$ cat src/rtl/alu_cmd_driver_if.sv
// Command, result and ALU-side signals of the ALU command driver.
// slave is the driver's view; master is the command source, result consumer and ALU.
interface alu_cmd_driver_if #(
  parameter int WIDTH = 4
);
  logic             cmd_valid;
  logic             cmd_ready;
  logic [2:0]       cmd_op;
  logic [WIDTH-1:0] cmd_a;
  logic [WIDTH-1:0] cmd_b;

  logic [WIDTH-1:0] alu_a;
  logic [WIDTH-1:0] alu_b;
  logic [2:0]       alu_ch;
  logic [WIDTH-1:0] alu_f;
  logic             zero_f;
  logic             over_f;
  logic             cout_f;

  logic             res_valid;
  logic             res_ready;
  logic [WIDTH-1:0] res_f;
  logic             res_zero;
  logic             res_over;
  logic             res_cout;

  modport slave (
    input  cmd_valid, cmd_op, cmd_a, cmd_b,
    output cmd_ready,
    output alu_a, alu_b, alu_ch,
    input  alu_f, zero_f, over_f, cout_f,
    output res_valid, res_f, res_zero, res_over, res_cout,
    input  res_ready
  );

  modport master (
    output cmd_valid, cmd_op, cmd_a, cmd_b,
    input  cmd_ready,
    input  alu_a, alu_b, alu_ch,
    output alu_f, zero_f, over_f, cout_f,
    input  res_valid, res_f, res_zero, res_over, res_cout,
    output res_ready
  );
endinterface

$ cat src/rtl/alu_cmd_driver.sv
// Drives a combinational ALU from registered operands, captures its outputs after SETTLE cycles.
// Latency: accept at edge k, result valid after edge k+SETTLE; command side stalls until the result handshake.
module alu_cmd_driver #(
  parameter int WIDTH  = 4,
  parameter int SETTLE = 1,
  parameter int CNT_W  = 8
) (
  input  logic             clk,
  input  logic             rst,
  alu_cmd_driver_if.slave  bus,
  output logic [CNT_W-1:0] op_count
);
  localparam int SW = (SETTLE > 1) ? $clog2(SETTLE) : 1;

  typedef enum logic [1:0] {
    IDLE = 2'd0,
    WAIT = 2'd1,
    RESP = 2'd2
  } state_t;

  state_t        state;
  logic [SW-1:0] settle_cnt;

  // cmd_ready/res_valid are registered alongside state so they stay a pure function of it.
  always_ff @(posedge clk) begin
    if (!rst) begin
      state         <= IDLE;
      settle_cnt    <= '0;
      bus.cmd_ready <= 1'b1;
      bus.res_valid <= 1'b0;
      bus.alu_a     <= '0;
      bus.alu_b     <= '0;
      bus.alu_ch    <= '0;
      bus.res_f     <= '0;
      bus.res_zero  <= 1'b0;
      bus.res_over  <= 1'b0;
      bus.res_cout  <= 1'b0;
      op_count      <= '0;
    end else begin
      case (state)
        IDLE: begin
          if (bus.cmd_valid) begin
            bus.alu_a     <= bus.cmd_a;
            bus.alu_b     <= bus.cmd_b;
            bus.alu_ch    <= bus.cmd_op;
            settle_cnt    <= SW'(SETTLE - 1);
            bus.cmd_ready <= 1'b0;
            state         <= WAIT;
          end
        end
        WAIT: begin
          if (settle_cnt != '0) begin
            settle_cnt <= settle_cnt - SW'(1);
          end else begin
            bus.res_f     <= bus.alu_f;
            bus.res_zero  <= bus.zero_f;
            bus.res_over  <= bus.over_f;
            bus.res_cout  <= bus.cout_f;
            bus.res_valid <= 1'b1;
            state         <= RESP;
          end
        end
        RESP: begin
          if (bus.res_ready) begin
            op_count      <= op_count + CNT_W'(1);
            bus.res_valid <= 1'b0;
            bus.cmd_ready <= 1'b1;
            state         <= IDLE;
          end
        end
        default: begin
          state         <= IDLE;
          bus.cmd_ready <= 1'b1;
          bus.res_valid <= 1'b0;
        end
      endcase
    end
  end
endmodule

$ cat src/flat_wrapper.sv
// flat-port wrapper written by rule: the top's interface ports become plain ports
module alu_cmd_driver_flat 
#(
  parameter int WIDTH  = 4,
  parameter int SETTLE = 1,
  parameter int CNT_W  = 8
)
  (clk, rst, op_count, bus_cmd_valid, bus_cmd_op, bus_cmd_a, bus_cmd_b, bus_cmd_ready, bus_alu_a, bus_alu_b, bus_alu_ch, bus_alu_f, bus_zero_f, bus_over_f, bus_cout_f, bus_res_valid, bus_res_f, bus_res_zero, bus_res_over, bus_res_cout, bus_res_ready);
  alu_cmd_driver_if #(.WIDTH(WIDTH)) bus_i ();
  input  logic clk;
  input  logic rst;
  output logic [CNT_W-1:0] op_count;
  input wire logic [$bits(bus_i.cmd_valid)-1:0] bus_cmd_valid;
  input wire logic [$bits(bus_i.cmd_op)-1:0] bus_cmd_op;
  input wire logic [$bits(bus_i.cmd_a)-1:0] bus_cmd_a;
  input wire logic [$bits(bus_i.cmd_b)-1:0] bus_cmd_b;
  output wire logic [$bits(bus_i.cmd_ready)-1:0] bus_cmd_ready;
  output wire logic [$bits(bus_i.alu_a)-1:0] bus_alu_a;
  output wire logic [$bits(bus_i.alu_b)-1:0] bus_alu_b;
  output wire logic [$bits(bus_i.alu_ch)-1:0] bus_alu_ch;
  input wire logic [$bits(bus_i.alu_f)-1:0] bus_alu_f;
  input wire logic [$bits(bus_i.zero_f)-1:0] bus_zero_f;
  input wire logic [$bits(bus_i.over_f)-1:0] bus_over_f;
  input wire logic [$bits(bus_i.cout_f)-1:0] bus_cout_f;
  output wire logic [$bits(bus_i.res_valid)-1:0] bus_res_valid;
  output wire logic [$bits(bus_i.res_f)-1:0] bus_res_f;
  output wire logic [$bits(bus_i.res_zero)-1:0] bus_res_zero;
  output wire logic [$bits(bus_i.res_over)-1:0] bus_res_over;
  output wire logic [$bits(bus_i.res_cout)-1:0] bus_res_cout;
  input wire logic [$bits(bus_i.res_ready)-1:0] bus_res_ready;
  assign bus_i.cmd_valid = bus_cmd_valid;
  assign bus_i.cmd_op = bus_cmd_op;
  assign bus_i.cmd_a = bus_cmd_a;
  assign bus_i.cmd_b = bus_cmd_b;
  assign bus_cmd_ready = bus_i.cmd_ready;
  assign bus_alu_a = bus_i.alu_a;
  assign bus_alu_b = bus_i.alu_b;
  assign bus_alu_ch = bus_i.alu_ch;
  assign bus_i.alu_f = bus_alu_f;
  assign bus_i.zero_f = bus_zero_f;
  assign bus_i.over_f = bus_over_f;
  assign bus_i.cout_f = bus_cout_f;
  assign bus_res_valid = bus_i.res_valid;
  assign bus_res_f = bus_i.res_f;
  assign bus_res_zero = bus_i.res_zero;
  assign bus_res_over = bus_i.res_over;
  assign bus_res_cout = bus_i.res_cout;
  assign bus_i.res_ready = bus_res_ready;
  alu_cmd_driver #(.WIDTH(WIDTH), .SETTLE(SETTLE), .CNT_W(CNT_W)) u_core (.clk(clk), .rst(rst), .bus(bus_i), .op_count(op_count));
endmodule
$ cat config.mk
export PLATFORM = asap7
export DESIGN_NAME = alu_cmd_driver_flat
export DESIGN_NICKNAME = d
export VERILOG_FILES = /design/src/rtl/alu_cmd_driver_if.sv /design/src/rtl/alu_cmd_driver.sv /design/src/flat_wrapper.sv
export SDC_FILE = /design/constraint.sdc
export NUM_CORES = 1
export LEC_CHECK = 0
export ABC_AREA = 1
export BUFFER_PORTS_ARGS = -buffer_cell BUFx2_ASAP7_75t_R
export CORE_ASPECT_RATIO = 0.7
export CORE_UTILIZATION = 35
export CORNER = WC
export CTS_BUF_LIST = BUFx4_ASAP7_75t_R
export CTS_CLUSTER_SIZE = 40
export DETAILED_ROUTE_END_ITERATION = 6
export PLACE_DENSITY_LB_ADDON = 0.25
export SYNTH_ARGS = -nofsm -noshare
export SYNTH_HDL_FRONTEND = slang
export SYNTH_SLANG_ARGS = --single-unit
export TNS_END_PERCENT = 10
$ cat constraint.sdc
# times in ps, capacitances in fF
create_clock -name clk -period 875 [get_ports clk]
set_input_delay 87.5 -clock clk [delete_from_list [all_inputs] [get_ports clk]]
set_output_delay 87.5 -clock clk [all_outputs]
set_load 2 [all_outputs]
# Word-level counts from Yosys, hierarchy flattened
# Index checks and enable logic that the tools add are counted.
# totals
reg_bits	31
input_bits	22
out_inout_bits	28
# classes
add_sub_neg	2
n_eq_ne	5
mux	12
n_bitwise	3
reduce_logical	9
# ops
operator	n
AND reduction 3 bit	3
adder 8 x 1 -> 8 bit, second input constant	1
AND reduction 2 bit	4
2-to-1 mux 2 bit	3
inequality test 2 bit, second input constant	3
one-hot mux 1 bit (3 select lines)	2
one-hot mux 2 bit (3 select lines)	1
2-to-1 mux 1 bit	5
NOT 1 bit	3
equality test 2 x 1 -> 1 bit, second input constant	1
equality test 2 bit, second input constant	1
logical NOT 2 bit	1
one-hot mux 1 bit (2 select lines)	1
nonzero test 2 bit	1
subtractor 1 bit, second input constant	1

# Logic depth before layout (Yosys ltp)
# Gate-level depths: netlist (run 1).
# depth
word_depth	3
ltp_mapped	6

# Worst setup path before layout (run 1)
# No wires, ideal clock.
# synth_path
kind	register -> register
from	reg u_core.state[0]
to	reg u_core.op_count[2]
setup_ps	27.4
arrival_time_ps	269.2
slack_ps	578.4
stages_incl_launch_ff	5
cell_sequence	DFFHQNx1 NAND3x2 OR2x2 AND2x2 AND2x4
# synth_between
elab_chain_cells	2
# synth_lines
element	line_no	text
start: declaration	alu_cmd_driver.sv:21	state_t state;
start signal: assignment	alu_cmd_driver.sv:27	state <= IDLE;
start signal: assignment	alu_cmd_driver.sv:48	state <= WAIT;
start signal: assignment	alu_cmd_driver.sv:60	state <= RESP;
equality test 2 bit	alu_cmd_driver.sv:40	case (state)
AND reduction 2 bit (no source line)	-	
end signal: assignment	alu_cmd_driver.sv:65	op_count <= op_count + CNT_W'(1);
end: declaration	alu_cmd_driver.sv:11	output logic [CNT_W-1:0] op_count
# No other way between the ends.
# A chain may end at the register's enable or synchronous reset.

# Worst setup path after layout (run 1)
# layout_path
from	reg u_core.op_count[0]
to	out op_count[0]
# layout_lines
element	line_no	text
end: declaration	flat_wrapper.sv:12	output logic [CNT_W-1:0] op_count;
# No word-level cell between the ends.

==> impl_metrics.tcl, run 1 <==
set metrics [dict create \
    grt_util_all_layers_pct 4.83 \
    synth_nets 170 \
    num_antenna_cells 0 \
    ir_worst_vdd_uv 820 \
    power.density_mw_per_mm2 2800 \
    grt_pass1_wl_um 546 \
    clk_path_buf_depth 2 \
    cts.sinks 30 \
    hold_path_end "u_core.bus.res_f[1]" \
    fmax_ghz 2.94 \
    mostFrequentLayoutCell "BUFx2" \
    multiInputGateArea_um2 8.46 \
    r2r_slack_ps 541 \
    whs_path_depth 2 \
    drt_iter0_markers 22 \
    yosysTopAreaCell "DFFHQNx1" \
    htreeDepth 2 \
    arrival_ps 252 \
    syn_avg_cell_area_um2 0.131 \
    port-buffer-count 49 \
    drv_cap 0 \
    startpoint_type "flip-flop" \
    drt-vias-per-instance 5.41 \
    fp.dieW_um 10.9 \
    grt_pass1_vias 1277 \
    wirelength_um 334 \
    slew_headroom_pct 53.5 \
    place_area_um2 23.7 \
    cp_max_fo 3 \
    path_clk_slew_ps 30 \
    synth_cell_types 22 \
    num_vias 1325 \
    clock_latency_ps 76 \
    fin_crit_sh_pct 38.8 \
    r2r_cells 3 \
    setup_tns_ps 0 \
    pwr-share-comb_pct 18.4 \
    synth_top_area_share_pct 45.3 \
    intPower_w 0.0000511 \
    die_y_um 8.22 \
    period_minus_slack_ps 340 \
    regArea_um2 8.75 \
    final_cell_mix "BUFx2, OA21x2, INVx1" \
    sequentialPowerShare_pct 51.6 \
    cts_buffers 5 \
    gp_congestion 0.504 \
    dpl.hpwl_um 261 \
    initial_core_util_pct 37.0 \
    switchingPower_w 0.0000172 \
    cp-startpoint "u_core.op_count[0]" \
    hold_violations 0 \
    cts_setup_buffers 0 \
    synth_cells 148 \
    path_class "reg -> out" \
    core.rowCount 22 \
    status "finished, final reports clean" \
    root_buffer "BUFx4" \
    end_kind "output port" \
    syn-cell-area_um2 19.3 \
    synth.top_cells.by_area "DFFHQNx1, OA21x2, INVx1" \
    synth.yosys.seq_area_share_pct 45.3 \
    drive_above_1_share_pct 56.2 \
    skew_ps 4.45 \
    design_area_um2 24.5 \
    required_ps 788 \
    cts.repair.resized 0 \
    syn2layout_area_growth_pct 26.6 \
    setup_viol 0 \
    synth_seq_cells 30 \
    min_path_type "in -> reg" \
    cts_tree "done" \
    fin_nets 222 \
    min_from "bus_alu_f[1]" \
    pwr-share-clk_pct 30.0 \
    grt_use_m3_pct 7.36 \
    cts_hold_buf 0 \
    worstReg2RegEnd "u_core.bus.alu_b[3]" \
    worstReg2RegStart "u_core.state[0]" \
    drtPass1Iterations 2 \
    drc 0 \
    grt_setup_unrepaired "false" \
    drv_slew 0 \
    fp.dieArea_um2 89.4 \
    use_m2_pct 11.4 \
    core_um2 52.3 \
    grt_remaining_overflow 0 \
    ys.warnings.count 1 \
    nFillCells 286 \
    io_pins 50 \
    gr-usage-m4_pct 2.56 \
    grt_start_max_net_pins 27 \
    leakage_nw 313 \
    worst_pin_slew_ps 149 \
    grt-busiest-layer "M2" \
    wl_per_cell_um 1.36 \
    ant_nets 0 \
    switching_share_pct 25.1 \
]
==> kinds of logic after synthesis <==
logic type      share of synthesized area (%)
compound gates                           26.1
buf+inv                                  10.9
flops                                    45.3
simple gates                             17.7
==> stage by stage <==
stage	setup slack, ps	hold WS, ps	utilization [%]	std cells	total power (W)
after global placement	546	91.2	45.4	237	0.0000492
after floorplan	578	87.8	-	148	0.0000456
after CTS	533	43.3	46.8	245	0.0000692
after global routing	524	40.9	46.8	245	0.0000707
after detailed placement	544	89.9	45.4	237	0.0000492
final	535	44.6	46.8	245	0.0000686
==> routing by layer <==
layer	up-vias	wire length [µm]
M1	563	-
M2	660	154
M3	69	127
M4	33	30
M5	0	22
M6	0	0
M7	-	0
==> critical path, cell delays in order, from the launching register on <==
cell and delay [ps]:
DFFHQNx1 103, INVx1 34, BUFx2 40
==> power by group through the flow <==
stage / clock [W] / combinational (W) / sequential (W)
after floorplan: 0 / 0.00000912 / 0.0000365
after global placement: 0 / 0.0000127 / 0.0000365
after detailed placement: 0 / 0.0000127 / 0.0000365
after CTS: 0.0000210 / 0.0000128 / 0.0000354
after global routing: 0.0000220 / 0.0000133 / 0.0000354
final: 0.0000206 / 0.0000126 / 0.0000354
==> state kept, by name (all words and copies together), names as in the netlist <==
signal / count
u_core.op_count: 8
u_core.bus.alu_a: 4
u_core.bus.alu_b: 4
u_core.bus.res_f: 4
u_core.bus.alu_ch: 3
u_core.state: 2
u_core.bus.cmd_ready: 1
u_core.bus.res_cout: 1
u_core.bus.res_over: 1
u_core.bus.res_valid: 1
u_core.bus.res_zero: 1
==> synth_stat cells <==
master / n
AND2x2: 5
AND2x4: 1
AND3x1: 2
AND3x2: 1
AO21x1: 2
AOI211x1: 1
AOI21x1: 3
BUFx2: 2
BUFx6f: 2
DFFHQNx1: 30
INVx1: 32
INVx2: 1
INVx3: 3
NAND2x1: 7
NAND3x2: 1
NOR2x1: 3
NOR2x2: 5
NOR3x1: 3
OA21x2: 38
OAI21x1: 4
OR2x2: 1
OR3x1: 1
==> worst max-delay path by stage <==
stage	endpoint	slack, ps
3_5_place_dp	u_core.op_count[1]	544
4_1_cts	op_count[0]	533
3_3_place_gp	u_core.op_count[1]	546
2_1_floorplan	u_core.op_count[2]	578
6_report	op_count[0]	535
5_1_grt	op_count[0]	524
==> layout make-up <==
class | count | share of cell area [%]
flip-flops and latches | 30 | 35.8
clock buffers | 6 | 2.50
clock inverters | 2 | 0.477
repair buffers | 49 | 14.6
inverters | 36 | 6.85
multi-input cells | 78 | 34.6
well taps | 44 | 5.24
Power figures use the tool's default switching activity.
==> run 2, diff against run 1 <==
Clock period 875 ps to 280 ps, I/O delays scaled along.
==> run 2 against run 1 <==
  * The run now ends with negative setup slack unresolved
  * Critical path depth rose by 3
  * Design area rose by 16%
  * Combinational power rose to 3.9 times the previous value
  * Non-clock buffer count up 39
  * Setup slack worse by 550 ps
  * Critical endpoint is now u_core.op_count[2]
  * Highest routed layer unchanged
==> impl_metrics.tcl, run 2 (synthesized netlist as in run 1, its figures left out) <==
set metrics [dict create \
    status "finished with violations" \
    violations "negative setup slack" \
    slew_headroom_pct 75.7 \
    finish.utilization_pct 54.3 \
    ant_nets 0 \
    worstReg2RegStart "u_core.state[0]" \
    ir_worst_vdd_uv 2460 \
    fin_nets 261 \
    fin_crit_sh_pct 104 \
    fmax_ghz 3.45 \
    io_pins 50 \
    design_area_um2 28.4 \
    htreeDepth 2 \
    drv_slew 0 \
    mostFrequentLayoutCell "BUFx2" \
    worstReg2RegEnd "u_core.op_count[2]" \
    place_inst 254 \
    wirelength_um 380 \
    startpoint_type "flip-flop" \
    hold_path_end "u_core.op_count[0]" \
    place_area_um2 25.4 \
    holdWs_ps 7.68 \
    finalWorstSetupSlack_ps -10.2 \
    required_ps 339 \
    core.rowCount 22 \
    stdcell_count 283 \
    final_cell_mix "BUFx2, OA21x2, DFFHQNx1" \
    drt-vias-per-instance 5.19 \
    path_class "reg -> reg" \
    grt-busiest-layer "M2" \
    initial_core_util_pct 37.0 \
    wl_per_cell_um 1.34 \
    dpl.hpwl_um 285 \
    use_m2_pct 12.1 \
    grt_pass1_wl_um 635 \
    grt_start_max_net_pins 14 \
    drc 0 \
    setup_viol 11 \
    r2r_cells 5 \
    end_kind "flip-flop" \
    cts.sinks 30 \
    cts_tree "done" \
    p_total_w 0.000226 \
    grt_pass1_vias 1476 \
    arrival_ps 350 \
    clk_path_buf_depth 2 \
    min_from "rst" \
    worst_pin_slew_ps 77.8 \
    drt_iter0_markers 8 \
    grt_util_all_layers_pct 5.64 \
    path_clk_slew_ps 30 \
    multiInputGateArea_um2 8.65 \
    whs_path_depth 2 \
    min_path_type "in -> reg" \
    leakage_nw 401 \
    syn2layout_area_growth_pct 46.9 \
    drtPass1Iterations 2 \
    top_register "u_core.op_count" \
    largest_reg_flops 8 \
    nFillCells 266 \
    drv_cap 0 \
    r2r_slack_ps -10 \
    gp_congestion 0.506 \
    cp_max_fo 6 \
    drive_above_1_share_pct 66.5 \
    port-buffer-count 49 \
    grt_use_m3_pct 9.21 \
    gr-usage-m4_pct 2.95 \
    num_antenna_cells 0 \
    fp.dieArea_um2 89.4 \
    die_y_um 8.22 \
    core_um2 52.3 \
    fp.dieW_um 10.9 \
    skew_ps 4.59 \
    num_vias 1469 \
    grt_remaining_overflow 0 \
    clock_latency_ps 77 \
    period_minus_slack_ps 290 \
    regArea_um2 8.75 \
    grt_setup_unrepaired "true" \
    root_buffer "BUFx4" \
    power.density_mw_per_mm2 7960 \
    hold_violations 0 \
    cts_buffers 5 \
]
[run 2: routing by layer]
layer | up-vias | routed length (µm)
M5 | 0 | 29
M4 | 32 | 36
M3 | 68 | 150
M7 | - | 0
M2 | 729 | 164
M1 | 640 | -
M6 | 0 | 0
[run 2: worst max-delay path by stage]
| stage | cells after the start | slack (ps) | start | endpoint |
|---|---|---|---|---|
| 2_1_floorplan | 4 | -17 | u_core.state[0] | u_core.op_count[2] |
| 3_3_place_gp | 5 | -8 | u_core.state[1] | u_core.op_count[2] |
| 3_5_place_dp | 5 | -13 | u_core.state[1] | u_core.op_count[4] |
| 4_1_cts | 5 | -13 | u_core.state[1] | u_core.op_count[4] |
| 5_1_grt | 5 | -19 | u_core.state[1] | u_core.op_count[4] |
| 6_report | 5 | -10 | u_core.state[0] | u_core.op_count[2] |
[run 2: timing repair]
action,4_1_cts,5_1_grt
pin swaps,0,12
gates resized for setup,10,9
hold buffers,19,0
setup buffers,2,1
setup endpoints to repair,9,21
endpoints found under the hold margin,19,0
[run 2: through the flow]
stage / TNS (ps) / setup slack, ps
5_1_grt: -236 / -18.5
6_report: -80.5 / -10.2
3_5_place_dp: -50.7 / -12.6
4_1_cts: -44.1 / -12.9
2_1_floorplan: -171 / -16.6
3_3_place_gp: -24.0 / -7.85
[run 2: where the power goes]
part	internal [W]	leakage (nW)	switching, W
logic	0.0000277	309	0.0000214
clock network	0.0000350	11.6	0.0000316
registers	0.000108	81.4	0.00000189
[run 2: layout make-up]
| class | instances | area share [%] |
|---|---|---|
| multi-input cells | 78 | 30.5 |
| inverters | 36 | 6.16 |
| flip-flops and latches | 30 | 30.8 |
| well taps | 44 | 4.52 |
| clock buffers | 7 | 2.52 |
| repair buffers | 88 | 25.5 |
[run 2: worst max-delay path, cell delays in order (launching register included)]
cell and delay [ps]:
DFFHQNx1 89, BUFx6f 39, NAND3x2 40, OR2x2 47, AND2x2 30, AND2x4 26
==> run 3, diff against run 2 <==
Settings changed: SKIP_LAST_GASP set to 1.
Clock period 280 ps to 320 ps, I/O delays scaled along.
==> run 3 against run 2 <==
  * Highest routed layer unchanged
  * Global-route usage shrank 0.29 points
  * Clock skew grew 0.20 ps
  * Largest cell class unchanged
  * Core utilization down 3.9 points
  * Count of clock-buffer cells in the layout is 2 lower
  * The run now ends clean
==> impl_metrics.tcl, run 3 (synthesized netlist as in run 1, its figures left out) <==
set metrics [dict create \
    status "finished, final reports clean" \
    port-buffer-count 49 \
    wirelength_um 361 \
    ir_worst_vdd_uv 2190 \
    switchingPower_w 0.0000506 \
    nFillCells 292 \
    fin_nets 247 \
    path_class "reg -> reg" \
    intPower_w 0.000140 \
    r2r_slack_ps 18 \
    pwr-share-clk_pct 29.2 \
    die_y_um 8.22 \
    grt_setup_unrepaired "false" \
    io_pins 50 \
    fp.dieW_um 10.9 \
    drt-vias-per-instance 5.23 \
    cts_buffers 5 \
    leakage_nw 339 \
    drtPass1Iterations 2 \
    min_from "bus_cmd_b[2]" \
    core_um2 52.3 \
    clk_path_buf_depth 2 \
    drv_cap 0 \
    period_minus_slack_ps 302 \
    core.rowCount 22 \
    htreeDepth 2 \
    arrival_ps 359 \
    final_cell_mix "BUFx2, OA21x2, INVx1" \
    drv_slew 0 \
    drt_iter0_markers 16 \
    sequentialPowerShare_pct 50.4 \
    hold_path_end "u_core.bus.alu_b[2]" \
    worstReg2RegEnd "u_core.bus.cmd_ready" \
    dpl.hpwl_um 284 \
    pwr-share-comb_pct 20.4 \
    power.density_mw_per_mm2 7260 \
    num_vias 1413 \
    path_common_cell "NAND2x1" \
    cp_max_fo 9 \
    cts.sinks 30 \
    drc 0 \
    root_buffer "BUFx4" \
    place_area_um2 24.2 \
    top_register "u_core.op_count" \
    ant_nets 0 \
    path_clk_slew_ps 32 \
    drive_above_1_share_pct 61.1 \
    slowest_delay_ps 104 \
    syn2layout_area_growth_pct 36.4 \
    gp_congestion 0.509 \
    end_kind "flip-flop" \
    largest_reg_flops 8 \
    num_antenna_cells 0 \
    initial_core_util_pct 37.0 \
    cpMaxStageDelayCell "DFFHQNx1" \
    grt_pass1_vias 1426 \
    regArea_um2 8.75 \
    slew_headroom_pct 59.8 \
    fin_crit_sh_pct 94.2 \
    cts.repair.resized 0 \
    worstReg2RegStart "u_core.state[0]" \
    grt_remaining_overflow 0 \
    setup_viol 0 \
    worst_pin_slew_ps 129 \
    whs_path_depth 3 \
    wl_per_cell_um 1.34 \
    cts_tree "done" \
    grt_pass1_wl_um 604 \
    mostFrequentLayoutCell "BUFx2" \
    skew_ps 4.79 \
    grt_start_max_net_pins 25 \
    design_area_um2 26.3 \
    startpoint_type "flip-flop" \
    multiInputGateArea_um2 8.46 \
    switching_share_pct 26.5 \
    setup_tns_ps 0 \
    hold_violations 0 \
    cp_cell_sequence "BUFx2, NOR2x2, INVx3, NAND2x1, OAI21x1, NAND2x1" \
    fp.dieArea_um2 89.4 \
    grt_util_all_layers_pct 5.36 \
    fmax_ghz 3.32 \
    r2r_cells 6 \
    clock_latency_ps 78 \
    min_path_type "in -> reg" \
    required_ps 377 \
]
==> run 3: cell types whose count changed in the layout (fill, tap and decap cells not counted), moves of 2 or more <==
cell | previous run | this run
NAND2x2 | 3 | 0
BUFx4 | 7 | 5
BUFx6f | 10 | 1
INVx1 | 28 | 32
NAND2x1 | 4 | 7
BUFx3 | 7 | 0
BUFx2 | 71 | 73
INVx2 | 4 | 2
==> run 3: worst max-delay path, delay by kind of cell, from the launching register on <==
family	cells	cell delay [ps]
AOI/OAI and AO/OA	1	19
buffers and inverters	2	75
and+or+nand+nor	3	81
DFF	1	104
==> run 3: area by class of cell <==
type / count / share of cell area, %
well taps: 44 / 4.87
inverters: 36 / 6.36
flip-flops and latches: 30 / 33.2
clock inverters: 3 / 0.775
repair buffers: 74 / 20.8
multi-input cells: 78 / 32.1
clock buffers: 5 / 1.94
==> run 3: worst max-delay path by stage <==
stage          slack (ps)              endpoint             from
2_1_floorplan          23    u_core.op_count[2]  u_core.state[0]
3_3_place_gp           19  u_core.bus.cmd_ready  u_core.state[0]
3_5_place_dp           17  u_core.bus.cmd_ready  u_core.state[0]
4_1_cts                16  u_core.bus.cmd_ready  u_core.state[0]
5_1_grt                 6  u_core.bus.cmd_ready  u_core.state[0]
6_report               18  u_core.bus.cmd_ready  u_core.state[0]
==> run 3: power by group through the flow <==
stage                     combinational, W  clock (W)  sequential (W)
final                            0.0000390  0.0000559       0.0000964
after CTS                        0.0000395  0.0000572       0.0000964
after floorplan                  0.0000247          0       0.0000996
after global placement           0.0000363          0       0.0000995
after global routing             0.0000411  0.0000600       0.0000966
after detailed placement         0.0000363          0       0.0000996
==> run 3: metrics by stage <==
step | hold WS (ps) | power [W] | setup WS [ps] | cells | util, %
6_report | 12.3 | 0.000191 | 18.5 | 270 | 50.4
5_1_grt | 8.85 | 0.000198 | 6.42 | 270 | 50.4
4_1_cts | 11.3 | 0.000193 | 15.6 | 270 | 50.4
3_5_place_dp | 74.7 | 0.000136 | 16.8 | 243 | 46.4
3_3_place_gp | 74.7 | 0.000136 | 19.3 | 243 | 46.4
2_1_floorplan | 49.1 | 0.000124 | 23.4 | 148 | -
==> run 3: what timing repair did <==
item / CTS / global route
hold buffers: 19 / 0
setup buffers: 0 / 0
endpoints found under the hold margin: 19 / 0
==> run 3: per-layer routing <==
| layer | part of all wire, % | up-vias | routed length (µm) | global-route usage (%) |
|---|---|---|---|---|
| M3 | 40 | 56 | 146 | 8.71 |
| M4 | 6.9 | 34 | 25 | 2.56 |
| M5 | 6.9 | 0 | 25 | 3.41 |
| M2 | 45 | 710 | 164 | 12.0 |
| M7 | 0 | - | 0 | 0 |
| M1 | - | 613 | - | - |
| M6 | 0 | 0 | 0 | 0 |
